$ cat config.mk
export PLATFORM = ihp-sg13g2
export DESIGN_NAME = otp_ctrl_lci_prog_flat
export DESIGN_NICKNAME = d
export VERILOG_FILES = /design/src/rtl/otp_ctrl_lci_prog_if.sv /design/src/rtl/otp_ctrl_lci_prog.sv /design/src/flat_wrapper.sv
export SDC_FILE = /design/constraint.sdc
export NUM_CORES = 1
export LEC_CHECK = 0
export ABC_AREA = 1
export BUFFER_PORTS_ARGS = -buffer_cell sg13g2_buf_4
export CAP_MARGIN = 40
export CORE_UTILIZATION = 56
export DETAILED_ROUTE_END_ITERATION = 8
export GPL_TIMING_DRIVEN = 0
export HOLD_SLACK_MARGIN = 0.12
export PLACE_DENSITY_LB_ADDON = 0.3
export SYNTH_ARGS = -nofsm -noshare
export SYNTH_HDL_FRONTEND = slang
export SYNTH_SLANG_ARGS = --single-unit
$ cat constraint.sdc
create_clock -name clk_i -period 1.6 [get_ports clk_i]
set_clock_uncertainty 0.05 [all_clocks]
set_input_delay 0.32 -clock clk_i [delete_from_list [all_inputs] [get_ports clk_i]]
set_output_delay 0.32 -clock clk_i [all_outputs]
set_load 0.005 [all_outputs]
$ cat src/rtl/otp_ctrl_lci_prog_if.sv
// rtl/otp_ctrl_lci_prog_if.sv - OTP request/response bus between the LCI programmer and the OTP macro
interface otp_ctrl_lci_prog_if #(
    parameter int WordWidth = 16,
    parameter int AddrWidth = 11
);
    logic                 otp_req_o;
    logic                 otp_cmd_o;
    logic [AddrWidth-1:0] otp_addr_o;
    logic [WordWidth-1:0] otp_wdata_o;
    logic                 otp_gnt_i;
    logic                 otp_rvalid_i;
    logic [WordWidth-1:0] otp_rdata_i;
    logic [2:0]           otp_err_i;

    modport master (
        output otp_req_o, otp_cmd_o, otp_addr_o, otp_wdata_o,
        input  otp_gnt_i, otp_rvalid_i, otp_rdata_i, otp_err_i
    );

    modport slave (
        input  otp_req_o, otp_cmd_o, otp_addr_o, otp_wdata_o,
        output otp_gnt_i, otp_rvalid_i, otp_rdata_i, otp_err_i
    );
endinterface

$ cat src/rtl/otp_ctrl_lci_prog.sv
// rtl/otp_ctrl_lci_prog.sv - life cycle transition OTP word programmer; OTP_CTRL_LCI_VERIFY_EN adds read-back verify
module otp_ctrl_lci_prog #(
    parameter int          NumWords  = 12,
    parameter int          WordWidth = 16,
    parameter int          AddrWidth = 11,
    parameter int unsigned BaseAddr  = 0
) (
    input  logic                          clk_i,
    input  logic                          rst_i,
    input  logic                          lci_en_i,
    input  logic                          escalate_i,
    input  logic                          lc_req_i,
    input  logic [NumWords*WordWidth-1:0] lc_data_i,
    input  logic                          skip_zero_i,
    output logic                          lc_ack_o,
    output logic                          lc_err_o,
    output logic [2:0]                    error_o,
    output logic                          fsm_err_o,
    output logic                          idle_o,
    output logic [$clog2(NumWords+1)-1:0] words_done_o,
    otp_ctrl_lci_prog_if.master           otp
);
    localparam int CntW  = $clog2(NumWords);
    localparam int DoneW = $clog2(NumWords+1);
    localparam logic [2:0] FsmStateError = 3'd7;

    typedef enum logic [2:0] {
        ResetSt     = 3'd0,
        IdleSt      = 3'd1,
        WriteSt     = 3'd2,
        WriteWaitSt = 3'd3,
        ReadSt      = 3'd4,
        ReadWaitSt  = 3'd5,
        ErrorSt     = 3'd6
    } state_e;

    state_e                        state_q;
    logic [NumWords*WordWidth-1:0] data_q;
    logic                          skip_q;
    logic [CntW-1:0]               cnt_q;
    logic [2:0]                    error_q;
    logic                          otp_req_q;
    logic                          otp_cmd_q;
    logic [AddrWidth-1:0]          otp_addr_q;
    logic [WordWidth-1:0]          otp_wdata_q;

    logic [WordWidth-1:0]          nxt_word;
    logic [WordWidth-1:0]          first_word;
    logic [CntW-1:0]               nxt_idx;
    logic                          last_word;
    logic                          word_done;
    logic [2:0]                    err_d;

    function automatic logic [WordWidth-1:0] word_at(input logic [NumWords*WordWidth-1:0] d,
                                                     input int idx);
        return d[idx*WordWidth +: WordWidth];
    endfunction

`ifdef OTP_CTRL_LCI_VERIFY_EN
    logic [WordWidth-1:0] cur_word;
    assign cur_word = word_at(data_q, int'(cnt_q));
`else
    logic unused_rdata;
    assign unused_rdata = ^otp.otp_rdata_i;
`endif

    // Response handling: err_d is the error code after this cycle's OTP response, word_done ends a word.
    always_comb begin
        first_word = word_at(lc_data_i, 0);
        last_word  = (cnt_q == CntW'(NumWords-1));
        nxt_idx    = last_word ? '0 : cnt_q + CntW'(1);
        nxt_word   = word_at(data_q, int'(nxt_idx));
        err_d      = error_q;
        word_done  = 1'b0;
        case (state_q)
            WriteSt: word_done = !otp_req_q;
            WriteWaitSt: begin
                if (otp.otp_rvalid_i) begin
                    if (otp.otp_err_i != 3'd0) err_d = otp.otp_err_i;
`ifndef OTP_CTRL_LCI_VERIFY_EN
                    word_done = 1'b1;
`endif
                end
            end
`ifdef OTP_CTRL_LCI_VERIFY_EN
            ReadWaitSt: begin
                if (otp.otp_rvalid_i) begin
                    if (otp.otp_err_i != 3'd0)         err_d = otp.otp_err_i;
                    else if (otp.otp_rdata_i != cur_word) err_d = 3'd6;
                    word_done = 1'b1;
                end
            end
`endif
            default: ;
        endcase
    end

    always_ff @(posedge clk_i) begin
        lc_ack_o  <= 1'b0;
        lc_err_o  <= 1'b0;
        fsm_err_o <= 1'b0;
        idle_o    <= 1'b0;
        if (rst_i) begin
            state_q      <= ResetSt;
            data_q       <= '0;
            skip_q       <= 1'b0;
            cnt_q        <= '0;
            words_done_o <= '0;
            error_q      <= '0;
            otp_req_q    <= 1'b0;
            otp_cmd_q    <= 1'b0;
            otp_addr_q   <= '0;
            otp_wdata_q  <= '0;
        end else if (escalate_i) begin
            state_q     <= ErrorSt;
            fsm_err_o   <= 1'b1;
            otp_req_q   <= 1'b0;
            otp_wdata_q <= '0;
            if (error_q == 3'd0) error_q <= FsmStateError;
        end else begin
            error_q <= err_d;
            case (state_q)
                ResetSt: begin
                    if (lci_en_i) begin
                        state_q <= IdleSt;
                        idle_o  <= 1'b1;
                    end
                end
                IdleSt: begin
                    if (lc_req_i) begin
                        data_q       <= lc_data_i;
                        skip_q       <= skip_zero_i;
                        cnt_q        <= '0;
                        words_done_o <= '0;
                        state_q      <= WriteSt;
                        // A skipped word enters WriteSt with the request already low.
                        otp_req_q    <= !(skip_zero_i && first_word == '0);
                        otp_cmd_q    <= 1'b1;
                        otp_addr_q   <= AddrWidth'(BaseAddr);
                        otp_wdata_q  <= first_word;
                    end else begin
                        idle_o <= 1'b1;
                    end
                end
                WriteSt: begin
                    if (otp_req_q && otp.otp_gnt_i) begin
                        otp_req_q   <= 1'b0;
                        otp_wdata_q <= '0;
                        state_q     <= WriteWaitSt;
                    end
                end
`ifdef OTP_CTRL_LCI_VERIFY_EN
                WriteWaitSt: begin
                    if (otp.otp_rvalid_i) begin
                        state_q   <= ReadSt;
                        otp_req_q <= 1'b1;
                        otp_cmd_q <= 1'b0;
                    end
                end
                ReadSt: begin
                    if (otp.otp_gnt_i) begin
                        otp_req_q <= 1'b0;
                        state_q   <= ReadWaitSt;
                    end
                end
                ReadWaitSt: ;
`else
                WriteWaitSt: ;
`endif
                ErrorSt: begin
                    if (error_q == 3'd0) error_q <= FsmStateError;
                end
                default: begin
                    state_q     <= ErrorSt;
                    fsm_err_o   <= 1'b1;
                    otp_req_q   <= 1'b0;
                    otp_wdata_q <= '0;
                end
            endcase

            if (word_done) begin
                words_done_o <= words_done_o + DoneW'(1);
                if (last_word) begin
                    lc_ack_o    <= 1'b1;
                    otp_req_q   <= 1'b0;
                    otp_wdata_q <= '0;
                    if (err_d != 3'd0) begin
                        lc_err_o <= 1'b1;
                        state_q  <= ErrorSt;
                    end else begin
                        idle_o  <= 1'b1;
                        state_q <= IdleSt;
                    end
                end else begin
                    cnt_q       <= nxt_idx;
                    state_q     <= WriteSt;
                    otp_req_q   <= !(skip_q && nxt_word == '0);
                    otp_cmd_q   <= 1'b1;
                    otp_addr_q  <= AddrWidth'(BaseAddr) + AddrWidth'(nxt_idx);
                    otp_wdata_q <= nxt_word;
                end
            end
        end
    end

    assign error_o         = error_q;
    assign otp.otp_req_o   = otp_req_q;
    assign otp.otp_cmd_o   = otp_cmd_q;
    assign otp.otp_addr_o  = otp_addr_q;
    assign otp.otp_wdata_o = otp_wdata_q;
endmodule

$ cat src/flat_wrapper.sv
// flat-port wrapper written by rule: the top's interface ports become plain ports
module otp_ctrl_lci_prog_flat 
#(
    parameter int          NumWords  = 12,
    parameter int          WordWidth = 16,
    parameter int          AddrWidth = 11,
    parameter int unsigned BaseAddr  = 0
)
  (clk_i, rst_i, lci_en_i, escalate_i, lc_req_i, lc_data_i, skip_zero_i, lc_ack_o, lc_err_o, error_o, fsm_err_o, idle_o, words_done_o, otp_otp_req_o, otp_otp_cmd_o, otp_otp_addr_o, otp_otp_wdata_o, otp_otp_gnt_i, otp_otp_rvalid_i, otp_otp_rdata_i, otp_otp_err_i);
  otp_ctrl_lci_prog_if #(.WordWidth(WordWidth), .AddrWidth(AddrWidth)) otp_i ();
  input  logic clk_i;
  input  logic rst_i;
  input  logic lci_en_i;
  input  logic escalate_i;
  input  logic lc_req_i;
  input  logic [NumWords*WordWidth-1:0] lc_data_i;
  input  logic skip_zero_i;
  output logic lc_ack_o;
  output logic lc_err_o;
  output logic [2:0] error_o;
  output logic fsm_err_o;
  output logic idle_o;
  output logic [$clog2(NumWords+1)-1:0] words_done_o;
  output wire logic [$bits(otp_i.otp_req_o)-1:0] otp_otp_req_o;
  output wire logic [$bits(otp_i.otp_cmd_o)-1:0] otp_otp_cmd_o;
  output wire logic [$bits(otp_i.otp_addr_o)-1:0] otp_otp_addr_o;
  output wire logic [$bits(otp_i.otp_wdata_o)-1:0] otp_otp_wdata_o;
  input wire logic [$bits(otp_i.otp_gnt_i)-1:0] otp_otp_gnt_i;
  input wire logic [$bits(otp_i.otp_rvalid_i)-1:0] otp_otp_rvalid_i;
  input wire logic [$bits(otp_i.otp_rdata_i)-1:0] otp_otp_rdata_i;
  input wire logic [$bits(otp_i.otp_err_i)-1:0] otp_otp_err_i;
  assign otp_otp_req_o = otp_i.otp_req_o;
  assign otp_otp_cmd_o = otp_i.otp_cmd_o;
  assign otp_otp_addr_o = otp_i.otp_addr_o;
  assign otp_otp_wdata_o = otp_i.otp_wdata_o;
  assign otp_i.otp_gnt_i = otp_otp_gnt_i;
  assign otp_i.otp_rvalid_i = otp_otp_rvalid_i;
  assign otp_i.otp_rdata_i = otp_otp_rdata_i;
  assign otp_i.otp_err_i = otp_otp_err_i;
  otp_ctrl_lci_prog #(.NumWords(NumWords), .WordWidth(WordWidth), .AddrWidth(AddrWidth), .BaseAddr(BaseAddr)) u_core (.clk_i(clk_i), .rst_i(rst_i), .lci_en_i(lci_en_i), .escalate_i(escalate_i), .lc_req_i(lc_req_i), .lc_data_i(lc_data_i), .skip_zero_i(skip_zero_i), .lc_ack_o(lc_ack_o), .lc_err_o(lc_err_o), .error_o(error_o), .fsm_err_o(fsm_err_o), .idle_o(idle_o), .words_done_o(words_done_o), .otp(otp_i));
endmodule
==> results of run 1 <==
## stage by stage
stage,power [µW],worst slack [ps]
after CTS,15300,-90.63
after global placement,9966,-213.3
final,15630,-184.7
after detailed placement,10110,-902.0
after global routing,15960,-252.8
after floorplan,9339,181.3
## per-layer routing
layer | vias up | wire, µm
Metal5 | - | 318
Metal4 | 35 | 7902
Metal3 | 1074 | 28070
Metal2 | 6129 | 32090
Metal1 | 6143 | -
## sequential cells by signal, indices dropped and copies added (netlist names), 3 cells and up
signal and cells:
u_core.words_done_o 4, u_core.error_o 3, u_core.otp.otp_wdata_o 16, u_core.state_q 3, u_core.otp.otp_addr_o 11, u_core.cnt_q 4
u_core.data_q 192
## final cells by class
| cell class | instances | area [µm²] |
|---|---|---|
| clock buffer | 41 | 1664 |
| buffer | 102 | 1372 |
| inverter | 221 | 1268 |
| fill | 1364 | 7085 |
| sequential | 240 | 11760 |
| multi-input combinational | 887 | 8212 |
| tie | 240 | 1742 |
| timing repair buffer | 403 | 5861 |
## kinds of logic after synthesis
group | Yosys count | share of synthesized area
AOI/OAI and AO/OA | 547 | 0.2319
and+or+nand+nor | 340 | 0.1301
buffers and inverters | 329 | 0.1069
DFF | 240 | 0.5307
other | 1 | 0.0003276
## final timing paths
kind                                 start                  endpoint  slack (ps)  cells after the start
hold reg to reg   u_core.otp.otp_addr_o[4]  u_core.otp.otp_addr_o[4]         240                      1
setup reg to reg           u_core.cnt_q[0]      u_core.otp.otp_req_o        -180                     15
hold / removal              lc_data_i[101]        u_core.data_q[101]         140                      3
setup / recovery           u_core.cnt_q[0]      u_core.otp.otp_req_o        -180                     15
## where the power goes
group          total, µW  internal, µW  switching, µW
registers           8520          8410            107
logic               2020           999           1020
clock network       5090          3310           1770
## worst min-delay path, delay by kind of cell
family	cells	cell delay (ps)
buf+inv	2	90
compound gates	1	50
## timing repair
action / 4_1_cts / 5_1_grt
hold buffers: 0 / 4
resized for setup: 154 / 143
hold endpoints to repair: 0 / 4
setup endpoints to repair: 217 / 186
setup buffers: 31 / 31
pin swaps: 25 / 44
## cells in the final DEF (no fill, tap or decap)
| master | count |
|---|---|
| buf_2 | 42 |
| buf_4 | 263 |
| nand4_1 | 1 |
| a21oi_2 | 27 |
| dfrbpq_2 | 3 |
| nand3b_1 | 1 |
| nor2_2 | 19 |
| nor4_1 | 3 |
| a21oi_1 | 230 |
| tiehi | 240 |
| nor3_2 | 7 |
| inv_8 | 2 |
| nand2b_1 | 3 |
| buf_8 | 71 |
| nand2_2 | 43 |
| nand3_1 | 49 |
| a22oi_1 | 52 |
| nor2b_2 | 2 |
| dfrbpq_1 | 237 |
| buf_1 | 120 |
| dlygate4sd3_1 | 4 |
| nand2_1 | 159 |
| nand2b_2 | 7 |
| or4_1 | 1 |
| inv_4 | 6 |
| inv_1 | 209 |
| nor2_1 | 27 |
| and3_1 | 8 |
| buf_16 | 46 |
| o21ai_1 | 236 |
| nor2b_1 | 4 |
| inv_2 | 4 |
| a21o_1 | 2 |
| nor3_1 | 6 |
## cells in the mapped netlist (10+ instances only)
master,number
a21oi_2,14
nand3_1,49
nand2_2,24
buf_4,10
a22oi_1,52
dfrbpq_1,240
buf_2,30
o21ai_1,236
buf_1,59
inv_1,212
nand2_1,178
nor2_2,11
nor2_1,35
a21oi_1,243
==> results_dict.tcl, run 1 <==
set metrics [dict create \
    die_area_mm2 0.05471 \
    core_area_mm2 0.03897 \
    n_tap_cell 0 \
    ys_warn_count 1 \
    numClockSinks 240 \
    initial_utilization 0.5686 \
    antenna_found_initial 0 \
    violations "negative setup slack" \
    path_delay_family "simple AND/OR/NAND/NOR gates" \
    cp_data_required_time_ps 1720 \
    busiest_layer "Metal2" \
    syn_area_mm2 0.02216 \
    route.detailed.drc 0 \
    cp_slowest_cell "dfrbpq_2" \
    post_drt_wl_per_cell_um 32.04 \
    fin_nets 2353 \
    setup_slack_ps -184.7 \
    synth_flop_cell "dfrbpq_1" \
    grt_setup_unrepaired "yes" \
    path_common_cell "nand2_2" \
    cts.htree.levels 3 \
    clockRootBuffer "buf_8" \
    final_cell_count_no_fill 2134 \
    drv_fanout 0 \
    n_antenna_cell 0 \
    critPathMaxStageDelay_ps 270 \
    netlist.area_leader.share 0.5307 \
    setup_violations 4 \
    p_per_area_mw_per_mm2 490.2 \
    whs_ps 141.9 \
    path_clk_slew_ps 30 \
    die_w_um 233.9 \
    fin_crit_ps 1785 \
    hold_viol 0 \
    use_metal4 0.01449 \
    cp_cell_sequence "nand2_2 -> buf_2 -> nor2_2 -> a21oi_2 -> buf_2 -> nand2_2 -> buf_2 -> a21oi_1 -> nand2b_2 -> nor2_2 -> nand2_2 -> nor2b_1 -> nand3_1 -> nand2_2 -> a21oi_2" \
    grt_pass1_vias 12601 \
    hold_path_class "primary input to register" \
    cts_tree "done" \
    report.final.slew_viol_count 0 \
    drt_iter0_drc 1530 \
    design_area_mm2 0.03188 \
    drv_cap 0 \
    post_route_cells_drive_above_1_share 0.2540 \
    syn_to_final_growth_pct 43.89 \
    dr.pass1.iters 6 \
    clock_path_buffers 3 \
    grt-ovfl-total 0 \
    grt_max_degree 9 \
    critPathArrivalTime_ps 1900 \
    cts_buffers 39 \
    avgSynthCellArea_um2 15.21 \
    io_buffers 241 \
    slew-limit-headroom 0.8959 \
    num_rows 52 \
    ys_ff_latch 240 \
    crit_path_end_kind "register" \
    ir_worst_vdd_uv 11650 \
    ant_nets 0 \
    crit_type "register to register" \
    path_max_fanout 7 \
    period_share 1.115 \
    p_leak_uw 0.7542 \
    run_status "finished with violations" \
    yosysUniqueCellTypes 32 \
    avgViaCountPerCell 6.270 \
    fin_util 0.8182 \
    grt_use_total 0.1519 \
    yosys.area.top_type "dfrbpq_1" \
    synthTopCellsByArea "dfrbpq_1 (53%), a21oi_1 (10%), o21ai_1 (9.7%)" \
    dp_cells 2039 \
    yosysSeqAreaShare 0.5307 \
    worst_pin_slew_ps 261.0 \
    dp_hpwl_mm 50.37 \
    fin_tns_setup_ps -294.2 \
    cp_num_buf_inv 3 \
    syn_inst 1457 \
    gp_congestion 0.5528 \
    grtUsagemetal2 0.3808 \
    vias 13381 \
    metal3_usage 0.2294 \
    ioPinCount 259 \
    cp-start-kind "register" \
    placed_area_mm2 0.02813 \
    grt_pass1_wl_mm 94.06 \
    clock_latency_ps 290 \
    timing.fmax_ghz 0.5603 \
    die_h_um 233.9 \
    wirelength_mm 68.38 \
]
Power figures use the tool's default switching activity.
==> run 2, diff against run 1 <==
--- a/config.mk
+++ b/config.mk
@@ -5,7 +5,7 @@
 export SDC_FILE = /design/constraint.sdc
 export NUM_CORES = 1
 export LEC_CHECK = 0
-export ABC_AREA = 1
+export ABC_AREA = 0
 export BUFFER_PORTS_ARGS = -buffer_cell sg13g2_buf_4
 export CAP_MARGIN = 40
 export CORE_UTILIZATION = 56
==> run 2 against run 1 <==
The flow still finishes with violations (negative setup slack); count of clock-buffer cells in the layout did not move; critical path depth fell by 6; via count fell by 9.2%; global-route usage fell by 0.16 points; non-clock buffer count fell by 12; sequential share of layout area rose by 1.0 points; final cell count fell by 7.2%; final area fell by 2.7%; wire length fell by 5.1%; first-iteration DRC count fell by 19%; sequential cell count did not move.
==> results_dict.tcl, run 2 <==
set metrics [dict create \
    cp-start-kind "register" \
    yosys.area.top_type "dfrbpq_1" \
    period_share 1.014 \
    grt_max_degree 9 \
    p_per_area_mw_per_mm2 465.2 \
    fin_nets 2199 \
    holdPathStages 3 \
    n_tap_cell 0 \
    regMostFlops "u_core.data_q" \
    cp_num_cells 9 \
    report.final.slew_viol_count 0 \
    avgViaCountPerCell 6.134 \
    hold_viol 0 \
    grt_pass1_vias 11831 \
    slew-limit-headroom 0.8875 \
    ir_worst_vdd_uv 12670 \
    netlist.area_leader.share 0.5284 \
    critPathArrivalTime_ps 1730 \
    numClockSinks 240 \
    setup_slack_ps -22.63 \
    grtUsagemetal2 0.3671 \
    drv_fanout 0 \
    setup_violations 2 \
    crit_type "register to register" \
    grt_use_total 0.1503 \
    grt_setup_unrepaired "yes" \
    gp_congestion 0.5664 \
    syn_inst 1314 \
    num_rows 52 \
    path_clk_slew_ps 30 \
    io_buffers 242 \
    dr.pass1.iters 5 \
    ys_warn_count 1 \
    syn_area_mm2 0.02225 \
    ant_nets 0 \
    die_w_um 234.3 \
    cts.htree.levels 3 \
    path_max_fanout 4 \
    drv_cap 0 \
    worstHoldStart "lc_data_i[168]" \
    timing.fmax_ghz 0.6163 \
    n_antenna_cell 0 \
    grt-ovfl-total 0 \
    syn_to_final_growth_pct 39.42 \
    reg2reg_from "u_core.cnt_q[0]" \
    final_common_cell "nand2_1" \
    worstRegToRegCells 9 \
    vias 12146 \
    avgSynthCellArea_um2 16.93 \
    fin_crit_ps 1623 \
    clock_latency_ps 290 \
    cp_data_required_time_ps 1710 \
    post_route_cells_drive_above_1_share 0.2298 \
    p_leak_uw 0.7596 \
    worst_pin_slew_ps 282.0 \
    whs_ps 146.9 \
    critPathMaxStageDelay_ps 270 \
    yosysMostFrequentCell "nand2_1" \
    cp_cell_sequence "buf_16 -> buf_2 -> mux4_1 -> mux2_1 -> nand2_1 -> o21ai_1 -> nor4_1 -> and3_1 -> a221oi_1" \
    initial_utilization 0.5697 \
    dp_hpwl_mm 50.84 \
    largest_reg_flops 192 \
    ioPinCount 259 \
    core_area_mm2 0.03906 \
    metal3_usage 0.2315 \
    whs_endpoint "u_core.data_q[168]" \
    clockRootBuffer "buf_8" \
    route.detailed.drc 0 \
    path_delay_family "multiplexers" \
    die_h_um 234.3 \
    cts_buffers 39 \
    yosysSeqAreaShare 0.5284 \
    drt_iter0_drc 1235 \
    yosysUniqueCellTypes 34 \
    antenna_found_initial 0 \
    die_area_mm2 0.05491 \
    final_cell_mix "nand2_1 (423), buf_4 (271), tiehi (240)" \
    hold_path_class "primary input to register" \
    wirelength_mm 64.90 \
    p_total_uw 14430 \
    ys_ff_latch 240 \
    synth_flop_cell "dfrbpq_1" \
    cts_tree "done" \
    clock_path_buffers 3 \
    grt_pass1_wl_mm 92.28 \
    synth_common_cells "nand2_1 (424), dfrbpq_1 (240), a21oi_1 (224), o21ai_1 (51), a22oi_1 (50)" \
    synthTopCellsByArea "dfrbpq_1 (53%), nand2_1 (14%), a21oi_1 (9.1%)" \
    post_drt_wl_per_cell_um 32.78 \
    place_worst_setup_slack_ps -623.6 \
    rrSetupSlack_ps -20 \
    run_status "finished with violations" \
    fillerInstances 1517 \
    crit_path_end_kind "register" \
    busiest_layer "Metal2" \
    cp_slowest_cell "mux4_1" \
    use_metal4 0.01748 \
    cp_num_buf_inv 2 \
    violations "negative setup slack" \
    r2r_end "u_core.otp.otp_req_o" \
]
==> run 2: cell count changes after synthesis, sizes merged, moves of 10 or more <==
cell,change
nand2,+223
inv,-204
o21ai,-185
nand3,-38
a21oi,-31
mux4,+30
and2,+28
mux2,+26
nand2b,+10
==> run 2: layout make-up <==
cell class                 count  area [µm²]  share of cell area
sequential                   240       11770              0.3793
timing repair buffer         387        5220              0.1683
multi-input combinational    949        9143              0.2947
inverter                      17       103.4            0.003334
clock buffer                  41        1664             0.05363
buffer                       106        1386             0.04468
tie                          240        1742             0.05614
==> run 2: worst min-delay path: stages <==
cell and delay (ps):
buf_4 60, nand2_1 30, a21oi_1 50
==> run 2: layer usage <==
metal	wire [µm]	vias to the layer above
Metal5	144	-
Metal2	30820	5586
Metal1	-	5804
Metal3	27840	738
Metal4	6098	18
==> run 2: worst max-delay path by stage <==
stage	from	to	slack, ps
finish	u_core.cnt_q[0]	u_core.otp.otp_req_o	-20
global route	u_core.cnt_q[0]	u_core.otp.otp_req_o	-80
CTS	u_core.cnt_q[1]	u_core.otp.otp_wdata_o[12]	0.1
detailed placement	u_core.cnt_q[2]	u_core.otp.otp_req_o	-620
global placement	u_core.cnt_q[2]	u_core.otp.otp_req_o	-30
floorplan	u_core.cnt_q[0]	u_core.otp.otp_req_o	290
==> run 2: cells by family (layout without fill, tap and decap cells) <==
family | Yosys count | count (layout) | share of synthesized area
AOI/OAI and AO/OA | 333 | 333 | 0.1416
xor gates and xnor gates | 2 | 2 | 0.001305
buffers and inverters | 124 | 551 | 0.06295
DFF | 240 | 240 | 0.5284
muxes | 56 | 56 | 0.07258
other | 1 | 240 | 0.0003262
and+or+nand+nor | 558 | 558 | 0.1929
==> run 2: where the power goes <==
part | internal (µW) | switching (µW) | total (µW)
sequential | 8240 | 38.9 | 8280
combinational | 549 | 503 | 1050
clock | 3310 | 1790 | 5100
total | 12100 | 2330 | 14400
==> run 2: metrics by stage <==
| stage | utilization | cell area [µm²] | TNS [ps] | std cells |
|---|---|---|---|---|
| 6_report | 0.7943 | 31020 | -28.26 | 1980 |
| 3_5_place_dp | 0.7224 | 28220 | -48000 | 1894 |
| 3_3_place_gp | 0.7040 | 27500 | -31.95 | 1795 |
| 2_1_floorplan | - | 23990 | 0 | 1553 |
| 4_1_cts | 0.7793 | 30440 | 0 | 1956 |
| 5_1_grt | 0.7943 | 31020 | -394.9 | 1980 |
==> run 2: what timing repair did <==
item / 4_1_cts / 5_1_grt
gates resized for setup: 83 / 54
setup endpoints to repair: 201 / 183
pin swaps: 10 / 22
endpoints found under the hold margin: 0 / 4
hold buffers: 0 / 4
setup buffers: 22 / 21
